The PDK used here is ASAP7 with modified .lib files: the timing, capacitance and power values were changed, while the .lef, .gds and wire RC files are unchanged. All results below are for the modified .lib, and differ from what the original PDK gives.

$ cat src/rtl/alu_pkg.sv
// Shared opcode constants and sequencer state encoding for the ALU sequencer slice.
// Latency: n/a (declarations only).
// Backpressure: n/a.
package alu_pkg;

    localparam logic [1:0] OP_ADD = 2'b01;
    localparam logic [1:0] OP_MUL = 2'b10;

    typedef enum logic [2:0] {
        IDLE  = 3'd0,
        FETCH = 3'd1,
        LOAD  = 3'd2,
        EXEC  = 3'd3,
        WAIT  = 3'd4,
        STORE = 3'd5
    } seq_state_t;

endpackage

$ cat src/rtl/d_ff_async_en.sv
// Generic enabled register with asynchronous active-low reset to a parameterised value.
// Latency: 1 cycle from d/en to q.
// Backpressure: none; q holds whenever en is low.
module d_ff_async_en #(
    parameter int               WIDTH   = 1,
    parameter logic [WIDTH-1:0] RST_VAL = '0
) (
    input  logic             clk,
    input  logic             rst_n,
    input  logic             en,
    input  logic [WIDTH-1:0] d,
    output logic [WIDTH-1:0] q
);

    // Capture d on enabled cycles, otherwise hold.
    always_ff @(posedge clk or negedge rst_n) begin
        if (!rst_n) begin
            q <= RST_VAL;
        end else if (en) begin
            q <= d;
        end
    end

endmodule

$ cat src/rtl/seq_timeout_cnt.sv
// Up-counter of WAIT cycles with clear and enable; tc flags the LIMIT-th counted cycle.
// Latency: tc is combinational from the count register, count updates 1 cycle after en.
// Backpressure: none; clear has priority over enable.
module seq_timeout_cnt #(
    parameter int LIMIT = 64
) (
    input  logic clk,
    input  logic rst_n,
    input  logic clr,
    input  logic en,
    output logic tc
);

    localparam int CW = $clog2(LIMIT + 1);

    logic [CW-1:0] cnt_q;
    logic [CW-1:0] cnt_d;

    // Clear wins; otherwise advance by one on enabled cycles.
    always_comb begin
        cnt_d = clr ? '0 : cnt_q + 1'b1;
    end

    d_ff_async_en #(.WIDTH(CW)) u_cnt (
        .clk   (clk),
        .rst_n (rst_n),
        .en    (clr | en),
        .d     (cnt_d),
        .q     (cnt_q)
    );

    // Terminal count: the current cycle is the LIMIT-th one counted.
    always_comb begin
        tc = (cnt_q == CW'(LIMIT - 1));
    end

endmodule

$ cat src/rtl/alu_sequencer.sv
// Pops one {op,data1,data0} word, drives a multi-cycle ALU, writes the result (or an all-ones error word) out.
// Latency: IDLE->FETCH->LOAD->EXEC->WAIT(ALU latency)->STORE; bad opcodes skip straight from LOAD to STORE.
// Backpressure: STORE stalls while full_out is high with the result held; FIFO_IN is only read when not empty.
module alu_sequencer
    import alu_pkg::*;
#(
    parameter int OPERATION_SIZE = 2,
    parameter int DATA_WIDTH     = 12,
    parameter int FIFO_OUT_WIDTH = 25,
    parameter int TIMEOUT_CYCLES = 64
) (
    input  logic                                 clk,
    input  logic                                 rst_n,
    input  logic                                 seq_en,
    input  logic                                 empty_in,
    input  logic [OPERATION_SIZE+2*DATA_WIDTH-1:0] fifo_in_data,
    output logic                                 r_en_in,
    output logic [OPERATION_SIZE-1:0]            alu_op,
    output logic [DATA_WIDTH-1:0]                alu_a,
    output logic [DATA_WIDTH-1:0]                alu_b,
    output logic                                 alu_start,
    input  logic                                 alu_done,
    input  logic [FIFO_OUT_WIDTH-1:0]            alu_result,
    input  logic                                 full_out,
    output logic                                 w_en_out,
    output logic [FIFO_OUT_WIDTH-1:0]            fifo_out_data,
    output logic                                 busy,
    input  logic                                 err_clr,
    output logic                                 err_flag,
    output logic [7:0]                           ops_done
);

    localparam logic [FIFO_OUT_WIDTH-1:0] ERR_WORD = {FIFO_OUT_WIDTH{1'b1}};

    seq_state_t state_q;
    seq_state_t state_d;

    // Fields of the incoming word: {op, data1, data0}.
    logic [OPERATION_SIZE-1:0] in_op;
    logic [DATA_WIDTH-1:0]     in_data0;
    logic [DATA_WIDTH-1:0]     in_data1;
    logic                      op_valid;

    logic                      ld_ops;
    logic                      res_ld;
    logic [FIFO_OUT_WIDTH-1:0] res_d;
    logic                      err_set;
    logic                      cnt_clr;
    logic                      cnt_en;
    logic                      timeout_tc;

    // Split the FIFO_IN word and decide whether the opcode is one the ALU supports.
    always_comb begin
        in_data0 = fifo_in_data[DATA_WIDTH-1:0];
        in_data1 = fifo_in_data[2*DATA_WIDTH-1:DATA_WIDTH];
        in_op    = fifo_in_data[OPERATION_SIZE+2*DATA_WIDTH-1:2*DATA_WIDTH];
        op_valid = (in_op == OPERATION_SIZE'(OP_ADD)) || (in_op == OPERATION_SIZE'(OP_MUL));
    end

    // State register.
    always_ff @(posedge clk or negedge rst_n) begin
        if (!rst_n) begin
            state_q <= IDLE;
        end else begin
            state_q <= state_d;
        end
    end

    // Next-state logic; seq_en is only consulted in IDLE so a started op always finishes.
    always_comb begin
        state_d = state_q;
        case (state_q)
            IDLE:    if (seq_en && !empty_in) state_d = FETCH;
            FETCH:   state_d = LOAD;
            LOAD:    state_d = op_valid ? EXEC : STORE;
            EXEC:    state_d = WAIT;
            WAIT:    if (alu_done || timeout_tc) state_d = STORE;
            STORE:   if (!full_out) state_d = IDLE;
            default: state_d = IDLE;
        endcase
    end

    // Per-state strobes and register load controls; alu_done is only honoured in WAIT.
    always_comb begin
        r_en_in   = 1'b0;
        alu_start = 1'b0;
        w_en_out  = 1'b0;
        busy      = (state_q != IDLE);
        ld_ops    = 1'b0;
        res_ld    = 1'b0;
        res_d     = ERR_WORD;
        err_set   = 1'b0;
        cnt_clr   = 1'b1;
        cnt_en    = 1'b0;
        case (state_q)
            FETCH: r_en_in = 1'b1;
            LOAD: begin
                ld_ops  = 1'b1;
                res_ld  = !op_valid;
                err_set = !op_valid;
            end
            EXEC: alu_start = 1'b1;
            WAIT: begin
                cnt_clr = 1'b0;
                cnt_en  = 1'b1;
                if (alu_done) begin
                    res_ld = 1'b1;
                    res_d  = alu_result;
                end else if (timeout_tc) begin
                    res_ld  = 1'b1;
                    err_set = 1'b1;
                end
            end
            STORE: w_en_out = !full_out;
            default: ;
        endcase
    end

    d_ff_async_en #(.WIDTH(OPERATION_SIZE)) u_op_reg (
        .clk (clk), .rst_n (rst_n), .en (ld_ops), .d (in_op), .q (alu_op)
    );

    d_ff_async_en #(.WIDTH(DATA_WIDTH)) u_a_reg (
        .clk (clk), .rst_n (rst_n), .en (ld_ops), .d (in_data0), .q (alu_a)
    );

    d_ff_async_en #(.WIDTH(DATA_WIDTH)) u_b_reg (
        .clk (clk), .rst_n (rst_n), .en (ld_ops), .d (in_data1), .q (alu_b)
    );

    d_ff_async_en #(.WIDTH(FIFO_OUT_WIDTH)) u_res_reg (
        .clk (clk), .rst_n (rst_n), .en (res_ld), .d (res_d), .q (fifo_out_data)
    );

    // Sticky error: a set in the same cycle as a clear leaves the flag set.
    d_ff_async_en #(.WIDTH(1)) u_err_reg (
        .clk (clk), .rst_n (rst_n), .en (err_set | err_clr), .d (err_set), .q (err_flag)
    );

    // Completed-op counter, wraps naturally at 8 bits.
    d_ff_async_en #(.WIDTH(8)) u_ops_reg (
        .clk (clk), .rst_n (rst_n), .en (w_en_out), .d (ops_done + 8'd1), .q (ops_done)
    );

    seq_timeout_cnt #(.LIMIT(TIMEOUT_CYCLES)) u_timeout (
        .clk   (clk),
        .rst_n (rst_n),
        .clr   (cnt_clr),
        .en    (cnt_en),
        .tc    (timeout_tc)
    );

endmodule

$ cat config.mk
export PLATFORM = asap7
export DESIGN_NAME = alu_sequencer
export DESIGN_NICKNAME = d
export VERILOG_FILES = /design/src/rtl/alu_pkg.sv /design/src/rtl/d_ff_async_en.sv /design/src/rtl/seq_timeout_cnt.sv /design/src/rtl/alu_sequencer.sv
export SDC_FILE = /design/constraint.sdc
export NUM_CORES = 1
export LEC_CHECK = 0
export BUFFER_PORTS_ARGS = -buffer_cell BUFx2_ASAP7_75t_R
export CAP_MARGIN = 20
export CORE_UTILIZATION = 53
export CORNER = TC
export CTS_BUF_LIST = BUFx2_ASAP7_75t_R BUFx4_ASAP7_75t_R BUFx8_ASAP7_75t_R
export DETAILED_ROUTE_END_ITERATION = 10
export PLACE_DENSITY = 0.83
export SLEW_MARGIN = 15
export SYNTH_ARGS = -nofsm -noshare
export SYNTH_HDL_FRONTEND = slang
export SYNTH_SLANG_ARGS = --single-unit
export TC_NLDM_LIB_FILES = /design/modified/asap7sc7p5t_AO_RVT_TT_nldm_211120.lib /design/modified/asap7sc7p5t_INVBUF_RVT_TT_nldm_220122.lib /design/modified/asap7sc7p5t_OA_RVT_TT_nldm_211120.lib /design/modified/asap7sc7p5t_SIMPLE_RVT_TT_nldm_211120.lib /design/modified/asap7sc7p5t_SEQ_RVT_TT_nldm_220123.lib
$ cat constraint.sdc
# times in ps, capacitances in fF
create_clock -name clk -period 435 [get_ports clk]
set_input_delay 43.5 -clock clk [delete_from_list [all_inputs] [get_ports clk]]
set_output_delay 43.5 -clock clk [all_outputs]
set_load 2 [all_outputs]
$ cat asap7_excerpts/config.mk
# Some lines of asap7/config.mk
# A value set with ?= is a default, which the design's own settings replace.
export DONT_USE_CELLS          = *x1p*_ASAP7* *xp*_ASAP7*
export DONT_USE_CELLS          += SDF* ICG*
export PLACE_DENSITY ?= 0.60
export MIN_ROUTING_LAYER       ?= M2
export MIN_CLK_ROUTING_LAYER   ?= M4
export MAX_ROUTING_LAYER       ?= M7
$ cat asap7_excerpts/tech.lef
# Some lines of asap7/lef/asap7_tech_1x_201209.lef
LAYER M2
  TYPE ROUTING ;
  DIRECTION HORIZONTAL ;
  WIDTH 0.018 ;
  PITCH 0.045 0.036 ;
END M2
LAYER M3
  TYPE ROUTING ;
  DIRECTION VERTICAL ;
  PITCH 0.036 ;
  WIDTH 0.018 ;
END M3
LAYER M4
  TYPE ROUTING ;
  DIRECTION HORIZONTAL ;
  PITCH 0.048 ;
  WIDTH 0.024 ;
END M4
LAYER M5
  TYPE ROUTING ;
  DIRECTION VERTICAL ;
  PITCH 0.048 ;
  WIDTH 0.024 ;
END M5
LAYER M6
  TYPE ROUTING ;
  DIRECTION HORIZONTAL ;
  PITCH 0.064 ;
  WIDTH 0.032 ;
END M6
LAYER M7
  TYPE ROUTING ;
  DIRECTION VERTICAL ;
  PITCH 0.064 ;
  WIDTH 0.032 ;
  TYPE ROUTING ;
  DIRECTION VERTICAL ;
END M7
# Some lines of asap7/lef/asap7sc7p5t_28_R_1x_220121a.lef
SITE asap7sc7p5t
  CLASS CORE ;
  SIZE 0.054 BY 0.270 ;
END asap7sc7p5t
$ cat asap7_excerpts/setRC.tcl
# Some lines of asap7/setRC.tcl
# Resistance in kohm and capacitance in fF, per um of wire. Final timing uses extracted values instead.
set_layer_rc -layer M2 -resistance 4.62311E-02 -capacitance 1.84542E-01
set_layer_rc -layer M3 -resistance 3.63251E-02 -capacitance 1.53955E-01
set_layer_rc -layer M4 -resistance 2.03083E-02 -capacitance 1.89434E-01
set_layer_rc -layer M5 -resistance 1.93005E-02 -capacitance 1.71593E-01
set_layer_rc -layer M6 -resistance 1.18619E-02 -capacitance 1.76146E-01
set_layer_rc -layer M7 -resistance 1.25311E-02 -capacitance 1.47030E-01
set_wire_rc -signal -resistance 3.23151E-02 -capacitance 1.73323E-01
set_wire_rc -clock -resistance 5.13971E-02 -capacitance 1.44549E-01
$ cat asap7_excerpts/modified/cells.lib
/* modified .lib (not the original values) */
/* An excerpt, not the whole library; the values are the modified ones that the flow read. Cells:
   for some kinds of gate, the type with the most instances after synthesis (run 1). Some cells of
   the worst setup path after synthesis (run 1) are included. Delay tables are given for some arcs
   of that path, cut to the rows and columns near its slews and loads. Where several tables fit an
   arc's edges, the slowest sets its delay; tables that set no delay on this path are left out. The
   other tables are samples, cut to their first index points. Units and nominal conditions, the same
   in each file, are given once. Everything else is left out. */
/* /design/modified/asap7sc7p5t_AO_RVT_TT_nldm_211120.lib (modified) */
library (asap7sc7p5t_AO_RVT_TT_nldm_211120) {
  delay_model : table_lookup;
  capacitive_load_unit (1,ff);
  leakage_power_unit : "1pW";
  time_unit : "1ps";
  voltage_unit : "1V";
  nom_voltage : 0.7;
  lu_table_template (delay_template_7x7_x1) {
    variable_1 : input_net_transition;
    variable_2 : total_output_net_capacitance;
  }
  power_lut_template (power_template_7x7_x1) {
    variable_1 : input_transition_time;
    variable_2 : total_output_net_capacitance;
  }
  cell (AO21x1_ASAP7_75t_R) {
    area : 0.08748;
    leakage_power () {
      value : 94.6397;
    }
    pin (Y) {
      direction : output;
      function : "(A1 * A2) + (B)";
      internal_power () {
        related_pin : "B";
        when : "(!A1 * !A2)";
        rise_power (power_template_7x7_x1) {
          index_1 ("5, 10, 20");
          index_2 ("0.72, 1.44, 2.88");
          values ( \
            "0.0555896, 0.0578193, 0.0596448", \
            "0.0533016, 0.0554053, 0.0572979", \
            "0.0510598, 0.0528328, 0.0552211" \
          );
        }
      }
    }
    pin (A1) {
      direction : input;
      capacitance : 0.650549;
    }
    pin (A2) {
      direction : input;
      capacitance : 0.666923;
    }
    pin (B) {
      direction : input;
      capacitance : 0.667762;
    }
  }
  cell (AOI221x1_ASAP7_75t_R) {
    area : 0.20412;
    pin (Y) {
      direction : output;
      function : "(!A1 * !B1 * !C) + (!A1 * !B2 * !C) + (!A2 * !B1 * !C) + (!A2 * !B2 * !C)";
      timing () {
        related_pin : "B2";
        timing_sense : negative_unate;
        timing_type : combinational;
        when : "(A1 * !A2 * B1 * !C)";
        cell_fall (delay_template_7x7_x1) {
          index_1 ("10, 20, 40, 80");
          index_2 ("2.88, 5.76, 11.52");
          values ( \
            "23.6122, 38.0991, 66.9089", \
            "25.6531, 40.1819, 69.0245", \
            "29.9146, 44.4668, 73.3405", \
            "36.9957, 52.8142, 81.662" \
          );
        }
      }
    }
    pin (A1) {
      direction : input;
      capacitance : 1.03226;
    }
    pin (A2) {
      direction : input;
      capacitance : 0.977491;
    }
    pin (B1) {
      direction : input;
      capacitance : 1.03189;
    }
    pin (B2) {
      direction : input;
      capacitance : 0.984093;
    }
    pin (C) {
      direction : input;
      capacitance : 1.01703;
    }
  }
  cell (AOI22x1_ASAP7_75t_R) {
    area : 0.1458;
    pin (Y) {
      direction : output;
      function : "(!A1 * !B1) + (!A1 * !B2) + (!A2 * !B1) + (!A2 * !B2)";
      timing () {
        related_pin : "B1";
        timing_sense : negative_unate;
        timing_type : combinational;
        when : "(!A1 * A2 * B2)";
        cell_rise (delay_template_7x7_x1) {
          index_1 ("10, 20, 40");
          index_2 ("0.72, 1.44");
          values ( \
            "12.2895, 14.7902", \
            "14.6189, 17.1806", \
            "18.2843, 21.2474" \
          );
        }
      }
    }
    pin (A1) {
      direction : input;
      capacitance : 1.25336;
    }
    pin (A2) {
      direction : input;
      capacitance : 1.4104;
    }
    pin (B1) {
      direction : input;
      capacitance : 1.14362;
    }
    pin (B2) {
      direction : input;
      capacitance : 1.31198;
    }
  }
}
/* /design/modified/asap7sc7p5t_INVBUF_RVT_TT_nldm_220122.lib (modified) */
library (asap7sc7p5t_INVBUF_RVT_TT_nldm_211120) {
  lu_table_template (delay_template_7x7_x1) {
    variable_1 : input_net_transition;
    variable_2 : total_output_net_capacitance;
  }
  power_lut_template (power_template_7x7_x1) {
    variable_1 : input_transition_time;
    variable_2 : total_output_net_capacitance;
  }
  cell (BUFx2_ASAP7_75t_R) {
    area : 0.0729;
    leakage_power () {
      value : 107.777;
    }
    pin (Y) {
      direction : output;
      function : "A";
      timing () {
        related_pin : "A";
        timing_sense : positive_unate;
        timing_type : combinational;
        cell_rise (delay_template_7x7_x1) {
          index_1 ("10, 20, 40");
          index_2 ("2.88, 5.76, 11.52, 23.04");
          values ( \
            "18.6676, 23.84, 33.5063, 52.6833", \
            "21.4326, 26.4895, 36.1535, 55.3702", \
            "26.0736, 31.1832, 40.8886, 60.056" \
          );
        }
      }
    }
    pin (A) {
      direction : input;
      capacitance : 0.614421;
    }
  }
  cell (BUFx6f_ASAP7_75t_R) {
    area : 0.1458;
    pin (Y) {
      direction : output;
      function : "A";
      timing () {
        related_pin : "A";
        timing_sense : positive_unate;
        timing_type : combinational;
        cell_fall (delay_template_7x7_x1) {
          index_1 ("80, 160");
          index_2 ("2.88, 5.76, 11.52");
          values ( \
            "29.8859, 32.0152, 35.4267", \
            "39.3279, 41.7112, 45.4414" \
          );
        }
      }
    }
    pin (A) {
      direction : input;
      capacitance : 1.3833;
    }
  }
  cell (INVx1_ASAP7_75t_R) {
    area : 0.04374;
    leakage_power () {
      value : 57.2979;
    }
    pin (Y) {
      direction : output;
      function : "!A";
      timing () {
        related_pin : "A";
        timing_sense : negative_unate;
        timing_type : combinational;
        cell_rise (delay_template_7x7_x1) {
          index_1 ("40, 80, 160");
          index_2 ("2.88, 5.76, 11.52");
          values ( \
            "26.5419, 37.5642, 58.7622", \
            "36.4163, 51.0604, 73.276", \
            "49.8773, 70.2846, 99.734" \
          );
        }
      }
      internal_power () {
        related_pin : "A";
        rise_power (power_template_7x7_x1) {
          index_1 ("5, 10, 20");
          index_2 ("0.72, 1.44, 2.88");
          values ( \
            "0.0814559, 0.0835872, 0.085027", \
            "0.0778788, 0.0798895, 0.0805052", \
            "0.0766245, 0.0778955, 0.0804221" \
          );
        }
      }
    }
    pin (A) {
      direction : input;
      capacitance : 0.781109;
    }
  }
}
/* /design/modified/asap7sc7p5t_OA_RVT_TT_nldm_211120.lib (modified) */
library (asap7sc7p5t_OA_RVT_TT_nldm_211120) {
  lu_table_template (delay_template_7x7_x1) {
    variable_1 : input_net_transition;
    variable_2 : total_output_net_capacitance;
  }
  cell (OAI21x1_ASAP7_75t_R) {
    area : 0.11664;
    leakage_power () {
      value : 114.87;
    }
    pin (Y) {
      direction : output;
      function : "(!A1 * !A2) + (!B)";
      timing () {
        related_pin : "A1";
        timing_sense : negative_unate;
        timing_type : combinational;
        cell_rise (delay_template_7x7_x1) {
          index_1 ("5, 10, 20");
          index_2 ("0.72, 1.44");
          values ( \
            "9.09181, 11.5996", \
            "10.4268, 12.9598", \
            "13.1958, 15.8602" \
          );
        }
      }
    }
    pin (A1) {
      direction : input;
      capacitance : 1.45724;
    }
    pin (A2) {
      direction : input;
      capacitance : 1.24777;
    }
    pin (B) {
      direction : input;
      capacitance : 1.6384;
    }
  }
}
/* /design/modified/asap7sc7p5t_SIMPLE_RVT_TT_nldm_211120.lib (modified) */
library (asap7sc7p5t_SIMPLE_RVT_TT_nldm_211120) {
  lu_table_template (delay_template_7x7_x1) {
    variable_1 : input_net_transition;
    variable_2 : total_output_net_capacitance;
  }
  cell (AND3x1_ASAP7_75t_R) {
    area : 0.08748;
    leakage_power () {
      value : 129.98;
    }
    pin (Y) {
      direction : output;
      function : "(A * B * C)";
      timing () {
        related_pin : "B";
        timing_sense : positive_unate;
        timing_type : combinational;
        cell_rise (delay_template_7x7_x1) {
          index_1 ("40, 80, 160");
          index_2 ("0.72, 1.44");
          values ( \
            "34.7942, 39.216", \
            "41.5068, 45.9584", \
            "50.6843, 55.3724" \
          );
        }
      }
    }
    pin (A) {
      direction : input;
      capacitance : 0.707706;
    }
    pin (B) {
      direction : input;
      capacitance : 0.663618;
    }
    pin (C) {
      direction : input;
      capacitance : 0.662748;
    }
  }
  cell (NAND2x1_ASAP7_75t_R) {
    area : 0.08748;
    leakage_power () {
      value : 92.1479;
    }
    pin (Y) {
      direction : output;
      function : "(!A) + (!B)";
      timing () {
        related_pin : "A";
        timing_sense : negative_unate;
        timing_type : combinational;
        cell_rise (delay_template_7x7_x1) {
          index_1 ("5, 10, 20");
          index_2 ("0.72, 1.44, 2.88");
          values ( \
            "9.6507, 12.4074, 17.7842", \
            "11.246, 14.0932, 19.4521", \
            "14.6482, 17.4417, 22.8669" \
          );
        }
      }
    }
    pin (A) {
      direction : input;
      capacitance : 1.11891;
    }
    pin (B) {
      direction : input;
      capacitance : 1.11907;
    }
  }
  cell (NOR2x1_ASAP7_75t_R) {
    area : 0.08748;
    leakage_power () {
      value : 114.067;
    }
    pin (Y) {
      direction : output;
      function : "(!A * !B)";
      timing () {
        related_pin : "A";
        timing_sense : negative_unate;
        timing_type : combinational;
        cell_rise (delay_template_7x7_x1) {
          index_1 ("5, 10");
          index_2 ("0.72, 1.44, 2.88");
          values ( \
            "8.83134, 11.501, 16.7604", \
            "10.2621, 12.9529, 18.2395" \
          );
        }
      }
    }
    pin (A) {
      direction : input;
      capacitance : 1.39189;
    }
    pin (B) {
      direction : input;
      capacitance : 1.41388;
    }
  }
  cell (OR3x1_ASAP7_75t_R) {
    area : 0.08748;
    leakage_power () {
      value : 66.187;
    }
    pin (Y) {
      direction : output;
      function : "(A) + (B) + (C)";
      timing () {
        related_pin : "A";
        timing_sense : positive_unate;
        timing_type : combinational;
        cell_rise (delay_template_7x7_x1) {
          index_1 ("5, 10, 20");
          index_2 ("0.72, 1.44");
          values ( \
            "15.5665, 19.147", \
            "17.5271, 21.1008", \
            "20.8908, 24.4732" \
          );
        }
      }
    }
    pin (A) {
      direction : input;
      capacitance : 0.550103;
    }
    pin (B) {
      direction : input;
      capacitance : 0.514348;
    }
    pin (C) {
      direction : input;
      capacitance : 0.514614;
    }
  }
  cell (TIEHIx1_ASAP7_75t_R) {
    area : 0.04374;
    leakage_power () {
      value : 0.806686;
    }
    pin (H) {
      direction : output;
      function : "1";
    }
  }
  cell (XNOR2x2_ASAP7_75t_R) {
    area : 0.16038;
    leakage_power () {
      value : 321.69;
    }
    pin (Y) {
      direction : output;
      function : "(A * B) + (!A * !B)";
      timing () {
        related_pin : "A";
        timing_sense : positive_unate;
        timing_type : combinational;
        when : "B";
        cell_rise (delay_template_7x7_x1) {
          index_1 ("5, 10, 20");
          index_2 ("1.44, 2.88, 5.76");
          values ( \
            "21.4503, 25.0704, 31.2872", \
            "22.5813, 26.2009, 32.4189", \
            "24.7835, 28.391, 34.5859" \
          );
        }
      }
    }
    pin (A) {
      direction : input;
      capacitance : 1.22555;
    }
    pin (B) {
      direction : input;
      capacitance : 1.18484;
    }
  }
}
/* /design/modified/asap7sc7p5t_SEQ_RVT_TT_nldm_220123.lib (modified) */
library (asap7sc7p5t_SEQ_RVT_TT_nldm_220123) {
  lu_table_template (delay_template_7x7) {
    variable_1 : input_net_transition;
    variable_2 : total_output_net_capacitance;
  }
  power_lut_template (passive_power_template_7x1) {
    variable_1 : input_transition_time;
  }
  cell (DFFASRHQNx1_ASAP7_75t_R) {
    area : 0.37908;
    leakage_power () {
      value : 334.724;
    }
    pin (QN) {
      direction : output;
      function : "IQN";
      timing () {
        related_pin : "CLK";
        timing_sense : non_unate;
        timing_type : rising_edge;
        cell_fall (delay_template_7x7) {
          index_1 ("5, 10");
          index_2 ("2.88, 5.76");
          values ( \
            "85.3644, 102.42", \
            "87.5607, 104.616" \
          );
        }
      }
    }
    pin (CLK) {
      direction : input;
      capacitance : 0.499931;
      internal_power () {
        when : "(!D * !RESETN * !SETN * !QN)";
        rise_power (passive_power_template_7x1) {
          index_1 ("5, 10");
          values ( \
            "0.245653, 0.242979" \
          );
        }
      }
    }
    pin (D) {
      direction : input;
      capacitance : 0.606613;
    }
    pin (RESETN) {
      direction : input;
      capacitance : 0.798973;
    }
    pin (SETN) {
      direction : input;
      capacitance : 1.16581;
    }
    ff (IQN,IQNN) {
      clear : "!SETN";
      clocked_on : "CLK";
      next_state : "!D";
      preset : "!RESETN";
    }
  }
}
# results with the modified .lib
== Word level (Yosys, flattened, before mapping) ==
Index checks and enable logic that the tools add are counted.

* Register bits: 70
* Input port bits: 58
* Logic and storage cells: 51

* $add $sub $neg: 2
* Eq/ne operators: 11
* Multiplexer cells: 19
* Bitwise operators: 2
* Reduce and logical (&&, ||, !) cells: 9

{| class="wikitable"
|+ Operator list
! cell !! count
|-
| $mux W25 || 2
|-
| $pmux W3 S6 || 1
|-
| $mux W3 || 4
|-
| $mux W1 || 9
|-
| $add A8 B1 Y8 const B || 1
|-
| $add A7 B1 Y7 const B || 1
|-
| $eq A7 B6 Y1 const B || 1
|-
| $mux W7 || 1
|-
| $eq A3 B2 Y1 const B || 2
|-
| $eq A3 B3 Y1 const B || 2
|-
| $ne A2 B2 Y1 const B || 3
|-
| $pmux W1 S2 || 2
|-
| $eq A3 B1 Y1 const B || 1
|-
| $logic_not A1 Y1 || 3
|-
| $logic_not A3 Y1 || 1
|-
| $reduce_and A3 Y1 || 1
|-
| $reduce_bool A3 Y1 || 1
|-
| $eq A2 B1 Y1 const B || 1
|-
| $eq A2 B2 Y1 const B || 1
|-
| $logic_or A1 B1 Y1 || 2
|-
| $or A1 B1 Y1 || 2
|-
| $logic_and A1 B1 Y1 || 1
|}

== Longest topological paths before layout ==
Gate-level depths: netlist (run 1).

* Word-level depth: 5
* Mapped depth: 7
* Mapped depth without buffers: 4

== Modules after synthesis ==
From an unflattened synthesis (run 1), not the netlist that was laid out.

* Cells, all modules: 390
* Area, all modules: 54.646 um^2

{| class="wikitable"
|+ By module, submodules not included
! module !! instances !! cells an instance !! area each (um^2)
|-
| d_ff_async_en (u_res_reg) || 1 || 107 || 16.388
|-
| d_ff_async_en (u_a_reg ...) || 2 || 52 || 7.829
|-
| alu_sequencer || 1 || 76 || 8.209
|-
| d_ff_async_en (u_ops_reg) || 1 || 35 || 5.380
|-
| d_ff_async_en (u_timeout.u_cnt) || 1 || 31 || 4.680
|-
| seq_timeout_cnt || 1 || 23 || 2.406
|-
| d_ff_async_en (u_op_reg) || 1 || 9 || 1.268
|-
| d_ff_async_en (u_err_reg) || 1 || 5 || 0.656
|}

== Worst setup path after synthesis (run 1) ==
OpenSTA, ideal clock, no wires.

* Path kind: reg2reg
* Start point: register state_q[1]
* End point: register u_res_reg.q[0]
* Data arrival time: 309.3 ps
* Data required time: 398.6 ps
* Setup slack: 89.3 ps
* Stages on the path, launching flop included: 7
* Path buffers: 2
* Path through: DFFASRHQNx1 -> INVx1 -> AND3x1 -> BUFx2 -> AOI221x1 -> BUFx6f -> AOI22x1

* Cells in the longest elaborated chain, start to end: 2
* Elaborated cells between the ends (all ways): 4
* Those cells by class: eq/ne: 2; mux: 2

{| class="wikitable"
|+ Ends and longest elaborated chain
! item !! RTL line !! text
|-
| from (decl) || alu_sequencer.sv:35 || <nowiki>seq_state_t state_q;</nowiki>
|-
| from (signal assigned) || alu_sequencer.sv:65 || <nowiki>state_q <= state_d;</nowiki>
|-
| $eq A3 B3 Y1 or $eq A3 B2 Y1 (tied branches) || alu_sequencer.sv:95 || <nowiki>case (state_q)</nowiki>
|-
| $pmux W1 S2 or $mux W25 (tied branches) || alu_sequencer.sv:95 ||
|-
| to (signal assigned) || d_ff_async_en.sv:18 || <nowiki>q <= RST_VAL;</nowiki>
|-
| to (signal assigned) || d_ff_async_en.sv:20 || <nowiki>q <= d;</nowiki>
|-
| to (decl) || d_ff_async_en.sv:12 || <nowiki>output logic [WIDTH-1:0] q</nowiki>
|}

Parallel ways exist; a longest one is shown, timed or not.
A chain may end at the register's enable or synchronous reset.

== Final worst setup path (run 1) ==
* Start point: register state_q[2]
* End point: register u_res_reg.q[14]

The elaborated chain is that of the path after synthesis.

== Cells and area after synthesis (run 1), for the excerpt's cell types ==
{| class="wikitable"
|+ Cells by type
! library cell !! count !! area of all instances (um^2)
|-
| INVx1 || 91 || 3.980
|-
| DFFASRHQNx1 || 70 || 26.536
|-
| AO21x1 || 29 || 2.537
|-
| NOR2x1 || 26 || 2.274
|-
| AOI22x1 || 25 || 3.645
|-
| BUFx2 || 9 || 0.656
|-
| XNOR2x2 || 8 || 1.283
|-
| AND3x1 || 8 || 0.700
|-
| OR3x1 || 5 || 0.437
|-
| BUFx6f || 2 || 0.292
|-
| OAI21x1 || 2 || 0.233
|-
| NAND2x1 || 2 || 0.175
|-
| AOI221x1 || 1 || 0.204
|-
| TIEHIx1 || 1 || 0.044
|-
| types not in the excerpt (15) || 32 || 3.587
|-
| total || 311 || 46.583
|}

== Slew, load and delay along the worst setup path after synthesis (run 1) ==
OpenSTA, ideal clock, no wires.

* Path kind: reg2reg
* Clock arrival at the launching flip-flop: 0.0 ps

{| class="wikitable"
|+ Arc by arc
! library cell !! pins !! edge in and out !! slew at the input (ps) !! output load (fF) !! cell delay (ps)
|-
| DFFASRHQNx1 || CLK to QN || rise to fall || 0.0 || 4.73 || 94.1
|-
| INVx1 || A to Y || fall to rise || 63.4 || 4.22 || 38.4
|-
| AND3x1 || B to Y || rise to rise || 47.4 || 0.61 || 35.4
|-
| BUFx2 || A to Y || rise to rise || 14.9 || 9.70 || 31.8
|-
| AOI221x1 || B2 to Y || rise to fall || 38.6 || 8.48 || 57.8
|-
| BUFx6f || A to Y || fall to fall || 102.7 || 11.43 || 38.2
|-
| AOI22x1 || B1 to Y || fall to rise || 17.4 || 0.61 || 13.6
|}

* Data arrival time: 309.3 ps
* Data required time: 398.6 ps
* Setup slack: 89.3 ps

# results with the modified .lib
==> impl_metrics.ini, run 1 <==
[status]
status = finished clean

[detailed_routing]
wirelength_mm = 1.00
vias_per_cell = 5.66
drtIter0Drc = 104
num_vias = 3546
drt-pass1-iter-count = 4
drc = 0
ant_nets = 0
wl_per_cell_um = 1.60

[timing]
finalMaxSlewViolations = 0
period_share_pct = 83.8
slew_headroom_pct = 41.8
fin_setup_tns_ps = 0
worst_pin_slew_ps = 186
setup_viol = 0
finalCriticalPeriod_ps = 364
finClkSkew_ps = 5.59
rsz0062_at_grt = no
finalHoldViolations = 0
fmax_mhz = 2740

[clock_tree]
cts_tree = done
cts_sinks = 70
cts-root-buf = BUFx2
clock_path_buffers = 2
cts_buffers = 9
htree_levels = 3
postCtsResizedCells = 0
insertion_delay_ps = 53
clk_pin_slew_worst_paths_ps = 27

[floorplanning]
dieHeight_um = 11.4
dieArea_um2 = 129
start_util_pct = 54.3
num_io_pins = 122
rows = 34
die_x_um = 11.4
coreArea_um2 = 85.8

[synth]
yosysTopAreaCell = DFFASRHQNx1
yosys-top-cells-area = DFFASRHQNx1 57%, INVx1 8.5%, AOI22x1 7.8%
synth_seq_area_share_pct = 57.0
synth_top_area_share_pct = 57.0
yosys_warnings = 1
synth_area_um2 = 46.6
synth_cell_types = 29
avgSynthCellArea_um2 = 0.150
synthCells = 311
synth-seq-cells = 70

[setup_path]
rr_startpoint = state_q[2]$_DFFE_PN0P_
crit_type = register to register
reg2regPathDepth = 5
startpoint_type = register
r2r_end = u_res_reg.q[14]$_DFFE_PN0P_
cp.required_ps = 463
r2r_slack_ps = 71
crit_fanout = 25
end_kind = register
cp.arrival_ps = 393

[worst_hold_path]
hold_path_depth = 2
min-delay-start = fifo_in_data[25]
holdPathEnd = u_op_reg.q[1]$_DFFE_PN0P_
min_path_type = primary input to register

[global_routing]
grt_usage_pct = 9.60
grt_pass1_vias = 3329
grt_first_pass_wirelength_mm = 1.57
grt_max_degree = 71
overflow = 0

[power_and_ir_drop]
switching_power_w = 0.000358
intPower_w = 0.000435
leakagePower_nw = 41.8
combPwrFrac_pct = 43.6
power_frac_seq_pct = 44.7
p_sw_share_pct = 45.1
powerDensity_mw_per_mm2 = 12200
ir_drop_mv = 3.89
power_frac_clock_pct = 11.7

[placement]
io_buffers = 121
dp.cells = 558
gp_congestion = 0.542
dp_hpwl_um = 696

[cells_and_area]
layout.cells.non_filler = 626
final_layout_size_suffix_gt1_share_pct = 39.2
area_delta_synth_final_pct = 39.8
diodes = 0
layout.nets = 614

[job]
drv_cap = 0
==> cell type report <==
type,instances,area [um^2]
Sequential cell,70,26.5
Timing Repair Buffer,179,13.6
Multi-Input combinational cell,133,14.7
Inverter,93,4.11
Clock inverter,1,0.0729
Clock buffer,12,1.08
Tap cell,68,1.98
Fill cell,407,20.6
Tie cell,70,3.06
==> metrics by stage <==
stage / total power [W] / worst slack (ps) / hold WS (ps) / utilization (%) / area, um^2
floorplan: 0.000589 / 89.3 / 16.6 / - / 49.6
global placement: 0.000687 / 88.8 / 59.8 / 69.3 / 59.5
detailed placement: 0.000694 / 76.4 / 60.2 / 69.3 / 59.5
CTS: 0.000792 / 72.6 / 2.81 / 74.8 / 64.2
global route: 0.000826 / 54.8 / 1.91 / 75.9 / 65.1
finish: 0.000792 / 70.5 / 5.75 / 75.9 / 65.1
==> how the worst max path moves through the flow <==
stage | to | slack [ps] | depth (start not counted) | start
floorplan | u_res_reg.q[0]$_DFFE_PN0P_ | 89 | 6 | state_q[1]$_DFFE_PN0P_
global placement | u_res_reg.q[3]$_DFFE_PN0P_ | 89 | 5 | state_q[2]$_DFFE_PN0P_
detailed placement | u_res_reg.q[0]$_DFFE_PN0P_ | 76 | 5 | state_q[2]$_DFFE_PN0P_
CTS | u_res_reg.q[0]$_DFFE_PN0P_ | 73 | 5 | state_q[2]$_DFFE_PN0P_
global route | u_res_reg.q[13]$_DFFE_PN0P_ | 55 | 5 | state_q[2]$_DFFE_PN0P_
finish | u_res_reg.q[14]$_DFFE_PN0P_ | 71 | 5 | state_q[2]$_DFFE_PN0P_
==> power groups by stage <==
stage          Combinational, W   Clock, W  Sequential (W)
2_1_floorplan          0.000242          0        0.000347
3_3_place_gp           0.000330          0        0.000357
3_5_place_dp           0.000336          0        0.000358
4_1_cts                0.000343  0.0000952        0.000353
5_1_grt                0.000366   0.000100        0.000359
6_report               0.000345  0.0000929        0.000354
==> worst max-delay path, cell delays in order (launching register included) <==
cell and delay, ps:
DFFASRHQNx1 121, INVx2 31, AND3x1 69, AOI221x1 35
BUFx3 47, AOI22x1 25
==> Yosys cell counts <==
cell,instances
AND2x2,5
AND3x1,8
AND3x2,1
AND4x1,2
AO21x1,29
AO221x1,1
AOI221x1,1
AOI22x1,25
BUFx2,9
BUFx3,3
BUFx6f,2
DFFASRHQNx1,70
INVx1,91
INVx2,1
INVx3,1
NAND2x1,2
NOR2x1,26
NOR3x2,1
OA211x2,1
OA21x2,2
OA222x2,1
OAI21x1,2
OR2x2,3
OR3x1,5
OR4x1,3
OR5x1,4
TIEHIx1,1
XNOR2x2,8
XOR2x2,3
==> cells by family after synthesis <==
group                     count (synthesis)  share of synthesized area (%)
and+or+nand+nor                          60                           12.1
other                                     1                         0.0939
xor gates and xnor gates                 11                           3.79
buffers and inverters                   107                           11.4
DFF                                      70                           57.0
AOI/OAI and AO/OA                        62                           15.6
==> sequential cells by signal (all words and copies together), names as in the netlist <==
register           cells
u_b_reg.q             12
u_err_reg.q            1
u_res_reg.q           25
state_q                3
u_ops_reg.q            8
u_timeout.u_cnt.q      7
u_a_reg.q             12
u_op_reg.q             2
==> per-layer routing <==
layer	vias up	global-route usage, %	wire length (um)	part of all wire, %
M2	1862	20.6	341	34
M7	-	0	0	0
M4	57	3.77	134	13
M1	1376	-	-	-
M3	251	19.1	472	47
M5	0	3.91	51	5.1
M6	0	0	0	0
==> what timing repair did <==
| action | CTS | global route |
|---|---|---|
| endpoints found under the setup margin | 0 | 0 |
| hold endpoints to repair | 49 | 19 |
| setup buffers | 0 | 0 |
| hold buffers | 49 | 4 |
==> cell usage in the layout, fill, tap and decap left out, drive strengths merged, types with 2 or more instances in the layout <==
master / n
NAND2: 2
BUF: 191
XNOR2: 8
OR4: 3
OA21: 2
XOR2: 3
OR2: 3
OAI21: 2
AO21: 29
OR5: 4
AND2: 5
NOR2: 26
OR3: 5
AND4: 2
AND3: 9
AOI22: 25
INV: 94
TIEHI: 70
DFFASRHQN: 70
Note: power is estimated with default switching activity, not from simulation.
==> run 2, diff against run 1 <==
--- a/config.mk
+++ b/config.mk
@@ -7,11 +7,11 @@
 export LEC_CHECK = 0
 export BUFFER_PORTS_ARGS = -buffer_cell BUFx2_ASAP7_75t_R
 export CAP_MARGIN = 20
-export CORE_UTILIZATION = 53
+export CORE_UTILIZATION = 48
 export CORNER = TC
 export CTS_BUF_LIST = BUFx2_ASAP7_75t_R BUFx4_ASAP7_75t_R BUFx8_ASAP7_75t_R
 export DETAILED_ROUTE_END_ITERATION = 10
-export PLACE_DENSITY = 0.83
+export PLACE_DENSITY = 0.8
 export SLEW_MARGIN = 15
 export SYNTH_ARGS = -nofsm -noshare
 export SYNTH_HDL_FRONTEND = slang
==> constraint.sdc (replaced) <==
# times in ps, capacitances in fF
create_clock -name clk -period 300 [get_ports clk]
set_input_delay 30 -clock clk [delete_from_list [all_inputs] [get_ports clk]]
set_output_delay 30 -clock clk [all_outputs]
set_load 2 [all_outputs]
# results with the modified .lib
==> impl_metrics.ini, run 2 (synthesis results as in run 1) <==
[clock_tree]
insertion_delay_ps = 54
cts-root-buf = BUFx2
cts_sinks = 70
cts_tree = done
cts_buffers = 9
clock_path_buffers = 2
htree_levels = 3
clk_pin_slew_worst_paths_ps = 30

[placement]
io_buffers = 121
dp_hpwl_um = 715
gp_congestion = 0.540
dp.cells = 576

[floorplanning]
coreArea_um2 = 95.0
dieArea_um2 = 140
num_io_pins = 122
start_util_pct = 49.0
die_x_um = 11.9
rows = 36
dieHeight_um = 11.9

[cells_and_area]
final_common_cell = BUFx2
top_regs = u_res_reg.q: 25 flops, u_a_reg.q: 12 flops, u_b_reg.q: 12 flops
final_layout_size_suffix_gt1_share_pct = 45.9
layout.cells.non_filler = 697
multi_input_area_um2 = 14.7
area_delta_synth_final_pct = 49.9
regArea_um2 = 26.5
fillers = 455
final_cell_mix = 236 x BUFx2, 90 x INVx1, 70 x DFFASRHQNx1, 70 x TIEHIx1, 29 x AO21x1
diodes = 0
largest-register = u_res_reg.q
largest_register_ffs = 25
layout.nets = 678

[global_routing]
grt_pass1_vias = 3879
overflow = 0
grt_first_pass_wirelength_mm = 1.80
grt_max_degree = 71
grt_usage_pct = 9.84

[power_and_ir_drop]
ir_drop_mv = 5.42
powerDensity_mw_per_mm2 = 16900
leakagePower_nw = 46.0
p_total_w = 0.00118

[timing]
period_share_pct = 103
fmax_mhz = 3230
finalMaxSlewViolations = 0
setup_viol = 10
rsz0062_at_grt = no
finClkSkew_ps = 6.03
finalHoldViolations = 0
worst_pin_slew_ps = 216
slew_headroom_pct = 32.6
finalCriticalPeriod_ps = 309
fin_ws_ps = -9.18

[detailed_routing]
drtIter0Drc = 131
num_vias = 3877
wl_per_cell_um = 1.54
ant_nets = 0
drc = 0
drt-pass1-iter-count = 4
wirelength_mm = 1.08
vias_per_cell = 5.56

[setup_path]
crit_chain = BUFx3 -> AND3x1 -> BUFx6f -> NOR2x1 -> AO21x1
crit_fanout = 54
cpMaxStageDelayCell = DFFASRHQNx1
cp.arrival_ps = 357
end_kind = register
cp.required_ps = 348
crit_path_max_incr_delay_ps = 100
crit_type = register to register
startpoint_type = register

[status]
violations = setup timing
status = finished, violations left

[worst_hold_path]
min_path_type = primary input to register

[job]
drv_cap = 0
==> run 2: cell type report <==
class	count	share of cell area, %
Clock inverter	4	0.355
Clock buffer	12	1.40
Tie cell	70	4.39
Timing Repair Buffer	243	25.9
Tap cell	72	3.01
Multi-Input combinational cell	133	21.0
Sequential cell	70	38.0
Inverter	93	5.91
==> run 2: path summary, 6_finish.rpt <==
| path | start | end | slack [ps] | cells past startpoint |
|---|---|---|---|---|
| setup / recovery | state_q[2]$_DFFE_PN0P_ | u_a_reg.q[10]$_DFFE_PN0P_ | -9 | 5 |
| hold / removal | fifo_in_data[25] | u_op_reg.q[1]$_DFFE_PN0P_ | 5 | 3 |
| setup reg to reg | state_q[2]$_DFFE_PN0P_ | u_a_reg.q[10]$_DFFE_PN0P_ | -9 | 5 |
| hold reg to reg | u_res_reg.q[21]$_DFFE_PN0P_ | u_res_reg.q[21]$_DFFE_PN0P_ | 72 | 1 |
| max in group asynchronous | rst_n | u_a_reg.q[7]$_DFFE_PN0P_ | 228 | 3 |
| min in group asynchronous | rst_n | u_res_reg.q[22]$_DFFE_PN0P_ | 5 | 3 |
==> run 2: what timing repair did <==
item                                    CTS  global route
setup buffers                             0             1
endpoints found under the hold margin    52             7
resized for setup                         0             0
endpoints found under the setup margin    0             1
hold buffers                            102             2
==> run 2: stage by stage <==
stage	utilization, %	worst slack, ps	cell area [um^2]	TNS [ps]	hold WS [ps]
2_1_floorplan	-	-33.8	49.6	-697	3.12
3_3_place_gp	64.1	16.9	60.9	0	46.2
3_5_place_dp	64.1	10.8	60.9	0	46.7
4_1_cts	73.3	8.18	69.6	0	2.25
5_1_grt	73.5	4.70	69.8	0	1.16
6_report	73.5	-9.18	69.8	-24.6	5.04
==> run 2: report_power, final <==
| group | switching [W] | total (W) | internal [W] |
|---|---|---|---|
| clock | 0.0000992 | 0.000138 | 0.0000387 |
| sequential | 0.000108 | 0.000503 | 0.000394 |
| combinational | 0.000331 | 0.000542 | 0.000210 |
==> run 2: worst max-delay path: cells and delay by family, from the launching register on <==
| kind | cells | cell delay (ps) |
|---|---|---|
| buffers and inverters | 2 | 58 |
| flip-flops | 1 | 100 |
| AO/OA/AOI/OAI | 1 | 26 |
| AND/OR/NAND/NOR | 2 | 69 |
==> run 2: routing by layer <==
metal	vias to the layer above	track usage [%]	part of all wire (%)	wire length [um]
M7	-	0	0	0
M6	0	0	0	0
M5	0	2.41	4.0	43
M4	56	4.27	12	128
M3	274	20.7	50	535
M2	2040	20.8	34	367
M1	1507	-	-	-
==> run 3, diff against run 2 <==
--- a/config.mk
+++ b/config.mk
@@ -11,6 +11,7 @@
 export CORNER = TC
 export CTS_BUF_LIST = BUFx2_ASAP7_75t_R BUFx4_ASAP7_75t_R BUFx8_ASAP7_75t_R
 export DETAILED_ROUTE_END_ITERATION = 10
+export HOLD_SLACK_MARGIN = 8.0
 export PLACE_DENSITY = 0.8
 export SLEW_MARGIN = 15
 export SYNTH_ARGS = -nofsm -noshare
==> constraint.sdc (replaced) <==
# times in ps, capacitances in fF
create_clock -name clk -period 300 [get_ports clk]
set_input_delay 30 -clock clk [delete_from_list [all_inputs] [get_ports clk]]
set_output_delay 30 -clock clk [all_outputs]
set_load 5 [all_outputs]
# results with the modified .lib
==> impl_metrics.ini, run 3 (synthesis results as in run 1) <==
[power_and_ir_drop]
ir_drop_mv = 6.72
leakagePower_nw = 48.2
powerDensity_mw_per_mm2 = 18600
p_total_w = 0.00136

[floorplanning]
num_io_pins = 122
dieArea_um2 = 140
die_x_um = 11.9
coreArea_um2 = 95.0
rows = 36
dieHeight_um = 11.9
start_util_pct = 49.0

[setup_path]
crit_fanout = 54
r2r_end = u_a_reg.q[1]$_DFFE_PN0P_
crit_type = register to register
r2r_slack_ps = 0.7
rr_startpoint = state_q[2]$_DFFE_PN0P_
path_buf_inv = 3
crit_start = state_q[2]$_DFFE_PN0P_
startpoint_type = register
cpMaxStageDelayCell = DFFASRHQNx1
cp.required_ps = 335
path_depth = 5
crit_family = flip-flops
crit_chain = BUFx3 -> AND3x1 -> BUFx6f -> AO21x1 -> BUFx2
crit_path_max_incr_delay_ps = 100
reg2regPathDepth = 5
cp.arrival_ps = 335
end_kind = register

[timing]
holdWs_ps = 10.9
finalMaxSlewViolations = 0
finalCriticalPeriod_ps = 299
slew_headroom_pct = 34.2
finClkSkew_ps = 5.98
worst_pin_slew_ps = 210
rsz0062_at_grt = no
finalHoldViolations = 0
fmax_mhz = 3340
period_share_pct = 99.8
setup_viol = 0

[clock_tree]
cts_sinks = 70
clk_pin_slew_worst_paths_ps = 31
insertion_delay_ps = 54
cts_tree = done
htree_levels = 3
cts_buffers = 9
postCtsSetupRepairBufs = 0
clock_path_buffers = 2
cts-root-buf = BUFx2

[global_routing]
m4_usage_pct = 4.42
grt_max_degree = 71
m2_usage_pct = 20.9
grt_first_pass_wirelength_mm = 1.84
grt_usage_pct = 10.2
grt_pass1_vias = 3993
grt_busiest_layer = M3
overflow = 0
m3_usage_pct = 21.9

[cells_and_area]
final_area_um2 = 72.8
largest-register = u_res_reg.q
final_cell_mix = 278 x BUFx2, 89 x INVx1, 70 x DFFASRHQNx1, 70 x TIEHIx1, 29 x AO21x1
diodes = 0
layout.nets = 719
final_layout_size_suffix_gt1_share_pct = 49.4
largest_register_ffs = 25
regArea_um2 = 26.5
final_common_cell = BUFx2
fin_util_pct = 76.6
multi_input_area_um2 = 14.7
area_delta_synth_final_pct = 56.3
top_regs = u_res_reg.q: 25 flops, u_a_reg.q: 12 flops, u_b_reg.q: 12 flops
fillers = 415

[detailed_routing]
drtIter0Drc = 79
wl_per_cell_um = 1.58
vias_per_cell = 5.55
ant_nets = 0
drt-pass1-iter-count = 3
wirelength_mm = 1.17
drc = 0
num_vias = 4096

[status]
status = finished clean

[placement]
dp_hpwl_um = 715
gp_congestion = 0.540
io_buffers = 121
postPlaceCellArea_um2 = 60.9

[job]
drv_cap = 0

[worst_hold_path]
min_path_type = primary input to asynchronous set/reset pin
==> run 3: how the worst max path moves through the flow <==
stage	endpoint
4_1_cts	u_res_reg.q[17]$_DFFE_PN0P_
3_3_place_gp	u_res_reg.q[11]$_DFFE_PN0P_
6_report	u_a_reg.q[1]$_DFFE_PN0P_
3_5_place_dp	u_res_reg.q[10]$_DFFE_PN0P_
2_1_floorplan	u_res_reg.q[0]$_DFFE_PN0P_
5_1_grt	u_res_reg.q[17]$_DFFE_PN0P_
==> run 3: area by class of cell <==
type,count,share of cell area [%]
inverters,93,5.69
flip-flops and latches,70,36.4
tie cells,70,4.21
clock inverters,4,0.340
clock buffers,12,1.34
multi-input cells,133,20.2
well taps,72,2.88
repair buffers,284,28.9
==> run 3: routing by layer <==
| layer | wire (um) | up-vias | part of all wire (%) |
|---|---|---|---|
| M2 | 383 | 2148 | 33 |
| M5 | 47 | 0 | 4.0 |
| M3 | 600 | 299 | 51 |
| M1 | - | 1589 | - |
| M4 | 135 | 60 | 12 |
| M6 | 0 | 0 | 0 |
| M7 | 0 | - | 0 |
==> run 3: metrics by stage <==
step	setup TNS (ps)	cells	setup slack (ps)
2_1_floorplan	-698	380	-33.8
3_3_place_gp	0	576	16.9
3_5_place_dp	0	576	10.8
4_1_cts	0	712	8.18
5_1_grt	0	738	0.797
6_report	0	738	0.679
==> run 3: timing repair <==
action / in CTS / in global routing
hold endpoints to repair: 89 / 45
setup endpoints to repair: 0 / 1
hold buffers: 120 / 26
resized for setup: 0 / 1
==> run 3: power breakdown <==
group	switching (W)	total, W	internal [W]
Clock	0.000100	0.000139	0.0000388
Sequential	0.000109	0.000503	0.000394
Combinational	0.000479	0.000715	0.000235
==> run 3: tightest hold or removal path, delay by kind of cell <==
kind,cells,cell delay (ps)
buf+inv,3,89
